## src/rtl/fifo_ctrl_if.sv

```systemverilog
// Push/pop request and memoria drive bundle between a FIFO user and fifo_ctrl.
// The master is the FIFO user. The slave is the controller.
interface fifo_ctrl_if #(parameter int PTR_WIDTH = 3);
  logic                 push, pop;
  logic                 write, read, data_valid;
  logic [PTR_WIDTH-1:0] ptr_write, ptr_read;
  logic [PTR_WIDTH:0]   count;
  logic                 full, empty, almost_full, almost_empty;
  logic                 overflow, underflow;

  modport master (
    output push, pop,
    input  write, read, ptr_write, ptr_read, data_valid, count,
           full, empty, almost_full, almost_empty, overflow, underflow
  );

  modport slave (
    input  push, pop,
    output write, read, ptr_write, ptr_read, data_valid, count,
           full, empty, almost_full, almost_empty, overflow, underflow
  );
endinterface

```

## src/rtl/fifo_ctrl.sv

```systemverilog
// Pointer, occupancy and flag controller that drives the memoria block as a synchronous FIFO.
// Flags decode from registered state only. Error flags stay set until reset.
module fifo_ctrl #(
  parameter int LENGTH          = 8,
  parameter int PTR_WIDTH       = 3,
  parameter int ALMOST_FULL_TH  = 6,
  parameter int ALMOST_EMPTY_TH = 2
) (
  input  logic        clk,
  input  logic        reset,
  fifo_ctrl_if.slave  bus
);
  localparam int CW = PTR_WIDTH + 1;
  localparam logic [CW-1:0] CNT_MAX = CW'(LENGTH);
  localparam logic [CW-1:0] AF_TH   = CW'(ALMOST_FULL_TH);
  localparam logic [CW-1:0] AE_TH   = CW'(ALMOST_EMPTY_TH);

  typedef enum logic [1:0] {EMPTY, PARTIAL, FULL} state_t;

  state_t               state, state_nxt;
  logic [PTR_WIDTH-1:0] wr_ptr, rd_ptr;
  logic [CW-1:0]        cnt, cnt_nxt;
  logic                 dv, ovf, unf;
  logic                 is_full, is_empty, wr, rd;

  assign is_full  = (state == FULL);
  assign is_empty = (state == EMPTY);

  // A full FIFO rejects push and an empty one rejects pop, so wr and rd never target the same live slot.
  assign wr = bus.push & ~is_full  & ~reset;
  assign rd = bus.pop  & ~is_empty & ~reset;

  always_comb begin
    cnt_nxt   = cnt;
    state_nxt = state;
    unique case ({wr, rd})
      2'b10:   cnt_nxt = cnt + CW'(1);
      2'b01:   cnt_nxt = cnt - CW'(1);
      default: cnt_nxt = cnt;
    endcase
    unique case (state)
      EMPTY:   if (wr) state_nxt = PARTIAL;
      PARTIAL: begin
        if (wr && !rd && cnt == CNT_MAX - CW'(1)) state_nxt = FULL;
        else if (rd && !wr && cnt == CW'(1))      state_nxt = EMPTY;
      end
      FULL:    if (rd) state_nxt = PARTIAL;
      default: state_nxt = EMPTY;
    endcase
  end

  always_ff @(posedge clk) begin
    if (reset) begin
      state  <= EMPTY;
      cnt    <= '0;
      wr_ptr <= '0;
      rd_ptr <= '0;
      dv     <= 1'b0;
      ovf    <= 1'b0;
      unf    <= 1'b0;
    end else begin
      state  <= state_nxt;
      cnt    <= cnt_nxt;
      if (wr) wr_ptr <= wr_ptr + PTR_WIDTH'(1);
      if (rd) rd_ptr <= rd_ptr + PTR_WIDTH'(1);
      dv     <= rd;
      if (bus.push && is_full)  ovf <= 1'b1;
      if (bus.pop  && is_empty) unf <= 1'b1;
    end
  end

  assign bus.write        = wr;
  assign bus.read         = rd;
  assign bus.ptr_write    = wr_ptr;
  assign bus.ptr_read     = rd_ptr;
  assign bus.data_valid   = dv;
  assign bus.count        = cnt;
  assign bus.full         = is_full;
  assign bus.empty        = is_empty;
  assign bus.almost_full  = (cnt >= AF_TH);
  assign bus.almost_empty = (cnt <= AE_TH);
  assign bus.overflow     = ovf;
  assign bus.underflow    = unf;
endmodule

```

## src/flat_wrapper.sv

```systemverilog
// flat-port wrapper written by rule: the top's interface ports become plain ports
module fifo_ctrl_flat 
#(
  parameter int LENGTH          = 8,
  parameter int PTR_WIDTH       = 3,
  parameter int ALMOST_FULL_TH  = 6,
  parameter int ALMOST_EMPTY_TH = 2
)
  (clk, reset, bus_push, bus_pop, bus_write, bus_read, bus_ptr_write, bus_ptr_read, bus_data_valid, bus_count, bus_full, bus_empty, bus_almost_full, bus_almost_empty, bus_overflow, bus_underflow);
  fifo_ctrl_if #(.PTR_WIDTH(PTR_WIDTH)) bus_i ();
  input  logic clk;
  input  logic reset;
  input wire logic [$bits(bus_i.push)-1:0] bus_push;
  input wire logic [$bits(bus_i.pop)-1:0] bus_pop;
  output wire logic [$bits(bus_i.write)-1:0] bus_write;
  output wire logic [$bits(bus_i.read)-1:0] bus_read;
  output wire logic [$bits(bus_i.ptr_write)-1:0] bus_ptr_write;
  output wire logic [$bits(bus_i.ptr_read)-1:0] bus_ptr_read;
  output wire logic [$bits(bus_i.data_valid)-1:0] bus_data_valid;
  output wire logic [$bits(bus_i.count)-1:0] bus_count;
  output wire logic [$bits(bus_i.full)-1:0] bus_full;
  output wire logic [$bits(bus_i.empty)-1:0] bus_empty;
  output wire logic [$bits(bus_i.almost_full)-1:0] bus_almost_full;
  output wire logic [$bits(bus_i.almost_empty)-1:0] bus_almost_empty;
  output wire logic [$bits(bus_i.overflow)-1:0] bus_overflow;
  output wire logic [$bits(bus_i.underflow)-1:0] bus_underflow;
  assign bus_i.push = bus_push;
  assign bus_i.pop = bus_pop;
  assign bus_write = bus_i.write;
  assign bus_read = bus_i.read;
  assign bus_ptr_write = bus_i.ptr_write;
  assign bus_ptr_read = bus_i.ptr_read;
  assign bus_data_valid = bus_i.data_valid;
  assign bus_count = bus_i.count;
  assign bus_full = bus_i.full;
  assign bus_empty = bus_i.empty;
  assign bus_almost_full = bus_i.almost_full;
  assign bus_almost_empty = bus_i.almost_empty;
  assign bus_overflow = bus_i.overflow;
  assign bus_underflow = bus_i.underflow;
  fifo_ctrl #(.LENGTH(LENGTH), .PTR_WIDTH(PTR_WIDTH), .ALMOST_FULL_TH(ALMOST_FULL_TH), .ALMOST_EMPTY_TH(ALMOST_EMPTY_TH)) u_core (.clk(clk), .reset(reset), .bus(bus_i));
endmodule
```

## config.mk

```make
export PLATFORM = asap7
export DESIGN_NAME = fifo_ctrl_flat
export DESIGN_NICKNAME = d
export VERILOG_FILES = /design/src/rtl/fifo_ctrl_if.sv /design/src/rtl/fifo_ctrl.sv /design/src/flat_wrapper.sv
export SDC_FILE = /design/constraint.sdc
export NUM_CORES = 1
export LEC_CHECK = 0
export ABC_AREA = 1
export BUFFER_PORTS_ARGS = -buffer_cell BUFx2_ASAP7_75t_R
export CAP_MARGIN = 10
export CORE_MARGIN = 3
export CORE_UTILIZATION = 48
export CORNER = BC
export DETAILED_ROUTE_END_ITERATION = 8
export PLACE_DENSITY = 0.8
export SETUP_SLACK_MARGIN = 20.0
export SYNTH_ARGS = -nofsm -noshare
export SYNTH_HDL_FRONTEND = slang
export SYNTH_SLANG_ARGS = --single-unit
```

## constraint.sdc

```tcl
# times in ps, capacitances in fF
create_clock -name clk -period 160 [get_ports clk]
set_input_delay 24 -clock clk [delete_from_list [all_inputs] [get_ports clk]]
set_output_delay 24 -clock clk [all_outputs]
set_load 2 [all_outputs]
```

## Word level (Yosys, flattened, before mapping)

Index checks and enable logic that the tools add are counted.

- Word-level logic and storage cells: 46
- Bits in registers: 15

- Add/subtract/negate cells: 4
- Bitwise gates (word level): 7
- Reductions and logical operators: 11
- Order comparisons: 2
- Muxes and demuxes: 6
- Equality and inequality tests: 9

Operators by type and width:

| operator | number |
|---|---|
| $mux 2 | 4 |
| $pmux 4 s2 | 1 |
| $add 3x1->3 const B | 2 |
| $logic_and 1x1->1 | 6 |
| $pmux 2 s3 | 1 |
| $add 4x1->4 const B | 1 |
| $and 1x1->1 | 4 |
| $eq 2x1->1 const B | 2 |
| $eq 2x2->1 const B | 2 |
| $eq 4x1->1 const B | 1 |
| $eq 4x3->1 const B | 1 |
| $ge 4x3->1 const B | 1 |
| $le 4x2->1 const B | 1 |
| $ne 2x2->1 const B | 2 |
| $sub 4x1->4 const B | 1 |
| $ne 3x1->1 const B | 1 |
| $not 1->1 | 3 |
| $reduce_and 3->1 | 1 |
| $logic_not 1->1 | 2 |
| $logic_not 2->1 | 1 |
| $reduce_bool 2->1 | 1 |

## Logic depth before layout (Yosys ltp)

Gate-level depths: netlist of run 1.

- Depth in word-level cells: 10
- Gate-level depth with buffers: 9
- Depth with buffers taken out: 8

## Worst setup path after synthesis of run 1

Ideal clock, no wire load.

- Path type: register to register
- Start point: reg u_core.state[1]
- End point: reg u_core.cnt[0] (netlist: u_core.bus.count[0])
- Buffers on the path: 0
- Period minus slack after synthesis: 179.6 ps
- Stages on the path, launching flop included: 8
- Data required time: 144.9 ps
- Path slack: -19.6 ps
- Arrival: 164.5 ps
- Cell sequence: DFFHQNx1 INVx1 NAND2x1 NAND2x2 NOR2x2 NOR2x2 OA21x2 OA21x2

- Word-level cells in the longest chain between the ends: 6

RTL lines:

| element | RTL line | source |
|---|---|---|
| start, declared | fifo_ctrl.sv:20 | `state_t state, state_nxt;` |
| start signal, assigned | fifo_ctrl.sv:62 | `state <= state_nxt;` |
| $eq 2x2->1 / $logic_not 2->1 (equally long branches) | fifo_ctrl.sv:26, fifo_ctrl.sv:27 |  |
| $not 1->1, on equally long branches | fifo_ctrl.sv:30, fifo_ctrl.sv:31 |  |
| $and 1x1->1, on equally long branches (2 in a row) | fifo_ctrl.sv:30, fifo_ctrl.sv:31 |  |
| $eq 2x1->1 / $eq 2x2->1 (equally long branches) | fifo_ctrl.sv:36 | `unique case ({wr, rd})` |
| $pmux 4 s2 / $reduce_bool 2->1 (equally long branches) | - |  |
| end signal, assigned | fifo_ctrl.sv:63 | `cnt <= cnt_nxt;` |
| end, declared | fifo_ctrl.sv:22 | `logic [CW-1:0] cnt, cnt_nxt;` |

Parallel ways exist; a longest one is shown, timed or not.
A chain may end at the register's enable or synchronous reset.

## Worst setup path in the final report of run 1

- Start point: reg u_core.state[0]
- End point: reg u_core.state[1]

- Word-level cells in the longest chain between the ends: 9

RTL lines:

| element | RTL line |
|---|---|
| $eq 2x2->1 / $logic_not 2->1 (equally long branches) | fifo_ctrl.sv:26, fifo_ctrl.sv:41, fifo_ctrl.sv:27 |
| $not 1->1, on equally long branches | fifo_ctrl.sv:30, fifo_ctrl.sv:31 |
| $and 1x1->1, on equally long branches (2 in a row) | fifo_ctrl.sv:30, fifo_ctrl.sv:31 |
| $logic_not 1->1, on equally long branches | fifo_ctrl.sv:45, fifo_ctrl.sv:44 |
| $logic_and 1x1->1, on equally long branches (2 in a row) | fifo_ctrl.sv:45, fifo_ctrl.sv:44 |
| $ne 3x1->1 (no line) / $mux 2 (equally long branches) | - |
| $reduce_and 3->1 (no line) / $pmux 2 s3 (equally long branches) | - |

Parallel ways exist; a longest one is shown, timed or not.

==> impl_results.md, run 1 <==
- Outcome: complete, but fails checks
- Violated checks: setup timing
- Lkg Pwr: 17.7 nW
- CTS root buffer: BUFx2
- Area share of the largest cell type after synthesis: 32.4%
- # nets final: 186
- Die width: between 10 and 15 um
- CTS tree: done
- M3 WL: 192 um
- Finished Layout Cells: 217
- First-pass GRT wire length: roughly 540 um
- Sw frac: 31.3%
- Clk pwr share: 23.6%
- Crit path arrival time: approximately 200 ps
- Core ar.: 25.5 sq um
- Cell with the most instances after synthesis: INVx1
- Req. time, crit path: 188 ps
- Largest cells by area after synthesis: DFFHQNx1 (32%), NOR2x2 (8.6%), AOI21x1 (7.8%), NAND2x1 (7.1%), NOR2x1 (6.5%)
- Clk sink count: 15
- Slew Viols, Final: 0
- Routed Antenna Nets: 0
- Crit. End Element: flop
- Top cells by count, synth: INVx1 (19), DFFHQNx1 (15), NAND2x1 (11)
- Die height: between 10 and 15 um
- Filler cells: 85
- Async set-or-reset flop fraction in the synthesized netlist: 0%
- Share of layout cells above drive strength 1: 62.4%
- Synthesized area: 13.5 sq um
- PD cells: 15800 nW/um^2
- # Max-Cap Violations: 0
- Post-DP Area: 18.2 sq um
- Mean post-synth cell area: roughly 0.12 sq um
- Wire per inst: 1.74 um
- Clock Pin Slew Worst Setup and Hold Paths: approximately 22 ps
- Unrepaired setup endpoints after global routing: true
- Die ar.: 128 sq um
- Starting DRT DRC Count: 21
- Final Hold Vio Count: 0
- Inst Count DP: 191
- Ports: 23
- Reg area: ~4.4 sq um
- DR vias/cell: about 5.7
- Vias: 1238
- Net Count, Synth: 114
- Crit Path Max Fanout: 5
- Hpwl dp: approximately 260 um
- Distinct cell type count after synthesis: 23
- Yosys warns: 1
- Latest clock arrival within the worst-skew pair: 33 ps
- Site Rows: 18
- Max-slew headroom: 89.1%
- Setup TNS: -124 ps
- Final setup fails: 14
- Seq cells post-synth: 15
- Final min period: 178 ps
- TritonCTS buffer count: 3
- All-Layer GR Usage: 3.38%
- Tcrit/Tclk final: 111%
- DRC: 0
- Peak supply drop: slightly below 10 mV
- Critical path launch point type: flop
- Diodes inserted: 0
- Clock Skew: 2.60 ps
- Gate power share: 32.4%
- Clk buf depth: 2
- M2 Routed Length: 130 um
- Net Switching: 0.109 mW
- Utilization of the core after routing: between 80 and 90%
- Largest net degree at the start of global routing: 9
- H-tree levels: 1
- WL final: 378 um
- Hold_buf cts: 0
- Sequential share of power: 44.0%
- HP Class: in2reg
- First-pass DRT Iterations: 2
- Least-Margin Pin Slew: about 35 ps
- Area leader, netlist: DFFHQNx1
- Overflow after GRT: 0
- Syn Inst Count: 110
- Final Worst Setup Slack: -17.9 ps
- Fmax: 5620 MHz
- Internal: around 0.24 mW
- Area growth syn-to-layout: 63.3%
- Pre-CTS setup slack: -10.0 ps
- GPL Wtd Cong: about 0.49
- Buffers on Ports: 22
- Final hold slack: 22.0 ps
- Sequential share of the synthesized area: approximately a third
- Fin area: 22.1 sq um
- Total power: ~0.35 mW
- Routed wl M4: roughly 47 um
- Primary FF master, synth: DFFHQNx1
- Initial Util: 53.1%
- Footprint of the multi-input gates: roughly 8.1 sq um
- Critical path class: reg2reg
- Vias in the first global route: ~1200
-- power groups by stage --
stage	Sequential, mW	Combinational (mW)	Clock [mW]
2_1_floorplan	0.159	0.0553	0
3_3_place_gp	0.159	0.0862	0
3_5_place_dp	0.159	0.0870	0
4_1_cts	0.153	0.104	0.0782
5_1_grt	0.154	0.117	0.0847
6_report	0.153	0.113	0.0822
-- repair_timing --
item | CTS | global route
setup endpoints to repair | 22 | 22
pin swaps | 16 | 13
resized for setup | 32 | 11
setup buffers | 17 | 5
-- cell usage in the layout, fill, tap and decap left out, drive strengths merged --
cell type,count
AOI21,9
AND4,1
BUF,72
OR2,1
OR4,1
NAND2,15
AND2,2
NOR3,2
AO22,1
DFFHQN,15
NOR2,18
OAI21,2
AO21,6
AND3,4
OA21,6
AO32,2
INV,24
-- metal layers --
metal / track usage (%) / share of wire, %
M7: 0 / 0
M6: 0 / 0
M5: 0.864 / 2.1
M4: 2.00 / 12
M3: 7.26 / 51
M2: 6.22 / 34
-- worst paths after layout --
kind	startpoint	endpoint	slack (ps)	cells after the start
max	u_core.state[0]	u_core.state[1]	-18	7
max reg2reg	u_core.state[0]	u_core.state[1]	-18	7
min	bus_pop	u_core.bus.data_valid	22	4
min reg2reg	u_core.bus.overflow	u_core.bus.overflow	43	2
-- cell type report --
cell class	instances	area share (%)
Clock buffer	4	1.32
Inverter	24	6.27
Multi-Input combinational cell	70	36.9
Sequential cell	15	19.9
Tap cell	36	4.76
Timing Repair Buffer	68	30.8
-- worst max-delay path: stages (launching register included) --
cell and delay [ps]:
DFFHQNx2 56, BUFx6f 19, NAND2x2 11, NAND2x2 10
BUFx6f 17, OR4x1 30, NOR2x1 10, OA21x2 16
-- cell families (layout without fill, tap and decap cells) --
group / after synthesis / in the layout / share of synthesized area [%]
DFF: 15 / 15 / 32.4
and+or+nand+nor: 44 / 44 / 35.6
AOI/OAI and AO/OA: 26 / 26 / 20.7
buffers and inverters: 25 / 96 / 11.3
-- registers in the layout (all words and copies together) (netlist names) --
register / count
u_core.bus.overflow: 1
u_core.bus.count: 4
u_core.bus.data_valid: 1
u_core.bus.ptr_read: 3
u_core.bus.underflow: 1
u_core.state: 2
u_core.bus.ptr_write: 3
Note: power is estimated with default switching activity, not from simulation.
==> inputs of run 2 (changes only) <==
Settings changed: CORE_UTILIZATION 48 to 54, PLACE_DENSITY 0.8 to 0.84.
Clock period 160 ps to 170 ps, I/O delays scaled along.
==> run 2 against run 1 <==
  * The flow still finishes with violations (setup timing)
  * Global-route usage rose by 0.77 points
  * Total power decreased by 7.1%
  * Utilization increased by 4.1 points
  * Design area down 6.2%
  * Routed wire length grew 20%
  * Maximum frequency grew 0.16%
  * Die area decreased by 5.3%
  * Critical path depth rose by 1
  * Clock power is 5.0% lower
  * Via count up 0.24%
  * Largest power group unchanged
==> impl_results.md, run 2 (synthesis gave the netlist of run 1 again) <==
- Outcome: complete, but fails checks
- Violated checks: setup timing
- HP Class: in2reg
- Slew Viols, Final: 0
- Core ar.: about 23 sq um
- Vias in the first global route: 1205
- Clock Pin Slew Worst Setup and Hold Paths: 22 ps
- Reg2Reg Depth: 8
- Largest net degree at the start of global routing: 9
- Crit path arrival time: 206 ps
- Most common cell after layout, fill and taps aside: BUFx3
- Req. time, crit path: 198 ps
- DR vias/cell: 6.02
- Gate power share: between 30 and 40%
- Final Worst Setup Slack: -7.66 ps
- Routed Antenna Nets: 0
- Critical path launch point type: flop
- Initial Util: ~60%
- Internal: 0.220 mW
- Footprint of the multi-input gates: 8.08 sq um
- Most used cell, CP: NAND2x2
- Net Switching: 0.104 mW
- Vias: approximately 1200
- Buffers on Ports: 22
- Reg area: 4.40 sq um
- HP Start: bus_pop
- TritonCTS buffer count: 3
- Clk pwr share: 24.1%
- Total power: 0.324 mW
- Utilization of the core after routing: slightly above 90%
- Slowest-stage cell, CP: DFFHQNx2
- Die height: 11.0 um
- Lkg Pwr: 15.9 nW
- Ports: 23
- Die width: 11.0 um
- R2R Path End: u_core.state[1]
- End of the worst hold path: u_core.bus.data_valid
- Max-slew headroom: 87.7%
- # Max-Cap Violations: 0
- Delay-heaviest family, CP: simple AND/OR/NAND/NOR gates
- Overflow after GRT: 0
- CP bufs+invs: 3
- Area growth syn-to-layout: 53.2%
- Tcrit/Tclk final: 105%
- Largest register FFs: 4
- Unrepaired setup endpoints after global routing: true
- Hpwl dp: 257 um
- Final Hold Vio Count: 0
- WL final: 453 um
- R2r setup slk: -8 ps
- Crit Path Max Fanout: 3
- Worst Hold Depth: 3
- Critical path class: reg2reg
- Final min period: ~180 ps
- DRC: 0
- First-pass GRT wire length: around 640 um
- Crit-path max cell delay: 51 ps
- Sequential share of power: 44.6%
- FF-to-FF Start: u_core.state[1]
- Starting DRT DRC Count: 21
- Final setup fails: 7
- Fmax: 5630 MHz
- Least-Margin Pin Slew: around 40 ps
- GPL Wtd Cong: 0.506
- H-tree levels: 1
- # nets final: 177
- Sw frac: 32.1%
- PD cells: 15600 nW/um^2
- Latest clock arrival within the worst-skew pair: 33 ps
- Clk sink count: 15
- First-pass DRT Iterations: 3
- Share of layout cells above drive strength 1: slightly below 60%
- CTS root buffer: BUFx2
- Wire per inst: 2.20 um
- Commonest cells after routing, fill and taps aside: BUFx3 (31), BUFx2 (20), INVx1 (16)
- Clk buf depth: 2
- Setup TNS: -21.8 ps
- Die ar.: about 120 sq um
- Clock Skew: 2.53 ps
- Pre-CTS setup slack: -0.151 ps
- CTS tree: done
- Hold_buf cts: 0
- Filler cells: 68
- All-Layer GR Usage: 4.15%
- Diodes inserted: 0
- Crit. End Element: flop
- Peak supply drop: 7.13 mV
- Site Rows: 17
- Cell breakdown of the critical path: BUFx3 > INVx3 > NAND2x2 > NAND2x2 > BUFx6f > OR4x1 > NOR2x1 > OA21x2
run 2: power groups by stage:
stage                     Sequential [mW]  Combinational (mW)  Clock [mW]
after floorplan                     0.150              0.0521           0
after global placement              0.150              0.0732           0
after detailed placement            0.150              0.0740           0
after CTS                           0.144              0.0919      0.0761
after global routing                0.145               0.104      0.0812
final                               0.144               0.101      0.0781
run 2: metal layers:
metal | wire (um) | track usage, %
M5 | 13 | 0.692
M2 | 138 | 7.02
M6 | 0 | 0
M4 | 57 | 2.84
M3 | 243 | 9.43
M7 | 0 | 0
run 2: how the worst max path moves through the flow:
stage,slack (ps),endpoint,cells past startpoint,startpoint
after floorplan,-2,u_core.bus.count[0],7,u_core.state[0]
after global placement,2,u_core.bus.count[3],10,reset
after global routing,-10,u_core.state[1],8,u_core.state[1]
final,-8,u_core.state[1],8,u_core.state[1]
after CTS,-2,bus_write,5,u_core.state[1]
after detailed placement,-0.2,u_core.bus.count[3],10,reset
run 2: repair_timing:
item / 4_1_cts / 5_1_grt
gates resized for setup: 26 / 7
setup buffers: 17 / 5
endpoints found under the setup margin: 17 / 19
pin swaps: 8 / 2
run 2: worst register-to-register path, stage by stage, from the launching register on:
cell and delay (ps):
DFFHQNx2 51, BUFx3 19, INVx3 7, NAND2x2 10, NAND2x2 13, BUFx6f 17, OR4x1 30, NOR2x1 10
OA21x2 17
run 2: layout make-up:
class / instances / area share, %
Clock buffer: 4 / 1.41
Inverter: 24 / 6.48
Multi-Input combinational cell: 70 / 39.0
Sequential cell: 15 / 21.3
Tap cell: 34 / 4.79
Timing Repair Buffer: 59 / 27.0
run 2: through the flow:
step	instances	hold WS, ps	area [sq um]
floorplan	110	32.2	13.6
global placement	180	43.2	17.3
detailed placement	180	44.5	17.3
CTS	201	11.6	20.1
global route	206	13.8	20.7
finish	206	13.8	20.7
==> inputs of run 3 (changes only) <==
Settings changed: SETUP_SLACK_MARGIN 20.0 to default.
Clock period 170 ps to 178 ps, I/O delays scaled along.
==> run 3 against run 2 <==
  * The run now ends clean
  * First-iteration DRC count decreased by 76%
  * Cell count decreased by 14%
  * Non-clock buffer count decreased by 28
  * Global-route usage decreased by 1.3 points
  * Clock power decreased by 8.1%
  * Via count decreased by 21%
  * Routed wire length decreased by 37%
  * Count of clock-buffer cells in the layout unchanged
  * Largest cell class unchanged
==> impl_results.md, run 3 (synthesis gave the netlist of run 1 again) <==
- Outcome: finished, final reports clean
- Die ar.: 121 sq um
- Ports: 23
- Sw frac: a little under a third
- Diodes inserted: 0
- # Max-Cap Violations: 0
- Hpwl dp: 241 um
- Least-Margin Pin Slew: 43.3 ps
- Largest register FFs: 4
- Footprint of the multi-input gates: roughly 7.7 sq um
- Most common cell after layout, fill and taps aside: BUFx2
- PD cells: 16200 nW/um^2
- DR vias/cell: 5.52
- Crit Path Max Fanout: 5
- First-pass DRT Iterations: 2
- WL final: 285 um
- Net Switching: 0.0853 mW
- Clk buf depth: 2
- Lkg Pwr: around 11 nW
- Buffers on Ports: 22
- Clk sink count: 15
- M2 Routed Length: approximately 93 um
- Area growth syn-to-layout: 26.0%
- Vias in the first global route: about 930
- Commonest cells after routing, fill and taps aside: BUFx2 (25), INVx1 (19), DFFHQNx1 (13)
- GPL Wtd Cong: 0.483
- Crit. End Element: flop
- Slew Viols, Final: 0
- Pre-CTS setup slack: -0.785 ps
- Internal: 0.190 mW
- Peak supply drop: ~6.8 mV
- Slowest-stage cell, CP: DFFHQNx2
- Final setup fails: 0
- Clock Skew: 1.43 ps
- Final Hold Vio Count: 0
- DRC: 0
- CTS root buffer: BUFx2
- HP Class: in2reg
- H-tree levels: 1
- Gate power share: 23.7%
- Largest net degree at the start of global routing: 10
- Fmax: 5630 MHz
- Overflow after GRT: 0
- Crit-path max cell delay: 57 ps
- Critical path class: reg2reg
- Sequential share of power: 50.2%
- Reg area: about 4.4 sq um
- Req. time, crit path: about 200 ps
- Wire per inst: about 1.6 um
- Share of layout cells above drive strength 1: 45.1%
- Die height: 11.0 um
- Tcrit/Tclk final: 99.7%
- Cell breakdown of the critical path: NAND2x1 > NAND2x2 > BUFx3 > OR4x1 > NOR2x1 > OA21x2
- Die width: 11.0 um
- Core ar.: 22.8 sq um
- Utilization of the core after routing: 74.7%
- Clock Pin Slew Worst Setup and Hold Paths: just under 20 ps
- Final Worst Setup Slack: between 0.5 and 0.6 ps
- TritonCTS buffer count: 3
- Routed wl M4: 36 um
- Latest clock arrival within the worst-skew pair: 32 ps
- Vias: 983
- Starting DRT DRC Count: 5
- CTS tree: done
- Initial Util: between 50% and 60%
- Site Rows: 17
- First-pass GRT wire length: 446 um
- Unrepaired setup endpoints after global routing: true
- Critical path launch point type: flop
- All-Layer GR Usage: 2.87%
- Final min period: 177 ps
- Filler cells: 121
- M3 WL: 144 um
- Clk pwr share: 26.1%
- # nets final: 149
- Crit path arrival time: just over 200 ps
- Routed Antenna Nets: 0
- Total power: around 0.28 mW
- Max-slew headroom: roughly 86%
- Hold_buf cts: 0
run 3: changes by cell type in the layout (fill, tap and decap cells not counted), sizes merged:
cell / delta
BUF: -28
run 3: critical path: cells and delay by family, from the launching register on:
| family | cells | cell delay [ps] |
|---|---|---|
| simple gates | 4 | 79 |
| buf+inv | 1 | 18 |
| compound gates | 1 | 16 |
| flops | 1 | 57 |
run 3: stage by stage:
step                hold slack, ps  setup TNS, ps  std cells  instance area, sq um
global placement              43.3              0        169                  16.2
CTS                           13.6              0        175                  16.7
detailed placement            43.1         -0.785        169                  16.2
floorplan                     33.4              0        110                  13.5
global route                  13.3          -4.64        178                  17.0
finish                        13.5              0        178                  17.0
run 3: layout make-up:
type | instances | share of cell area, %
Clock buffer | 4 | 1.71
Inverter | 24 | 7.45
Multi-Input combinational cell | 70 | 45.0
Sequential cell | 15 | 25.9
Tap cell | 34 | 5.82
Timing Repair Buffer | 31 | 14.1
run 3: repair_timing:
| action | 4_1_cts | 5_1_grt |
|---|---|---|
| gates resized for setup | 1 | 2 |
| endpoints found under the setup margin | 3 | 6 |
| setup buffers | 2 | 3 |
| pin swaps | 2 | 2 |
| cloned | 0 | 0 |
run 3: final timing paths:
| path | from | endpoint | slack [ps] | cells past startpoint |
|---|---|---|---|---|
| max reg2reg | u_core.state[0] | u_core.state[1] | 0.5 | 6 |
| max | u_core.state[0] | u_core.state[1] | 0.5 | 6 |
| min reg2reg | u_core.bus.underflow | u_core.bus.underflow | 43 | 2 |
| min | reset | u_core.bus.count[3] | 14 | 2 |
run 3: power groups by stage:
stage	Combinational [mW]	Clock, mW	Sequential [mW]
2_1_floorplan	0.0495	0	0.143
3_3_place_gp	0.0618	0	0.143
3_5_place_dp	0.0622	0	0.143
4_1_cts	0.0639	0.0713	0.139
5_1_grt	0.0686	0.0749	0.139
6_report	0.0652	0.0718	0.138
run 3: per-layer routing:
metal  vias to the layer above  global-route usage [%]  share of wire [%]
M1                         413                       -                  -
M2                         506                    5.08                 33
M3                          47                    5.80                 51
M4                          17                    2.22                 13
M5                           0                   0.922                4.2
M6                           0                       0                  0
M7                           -                       0                  0
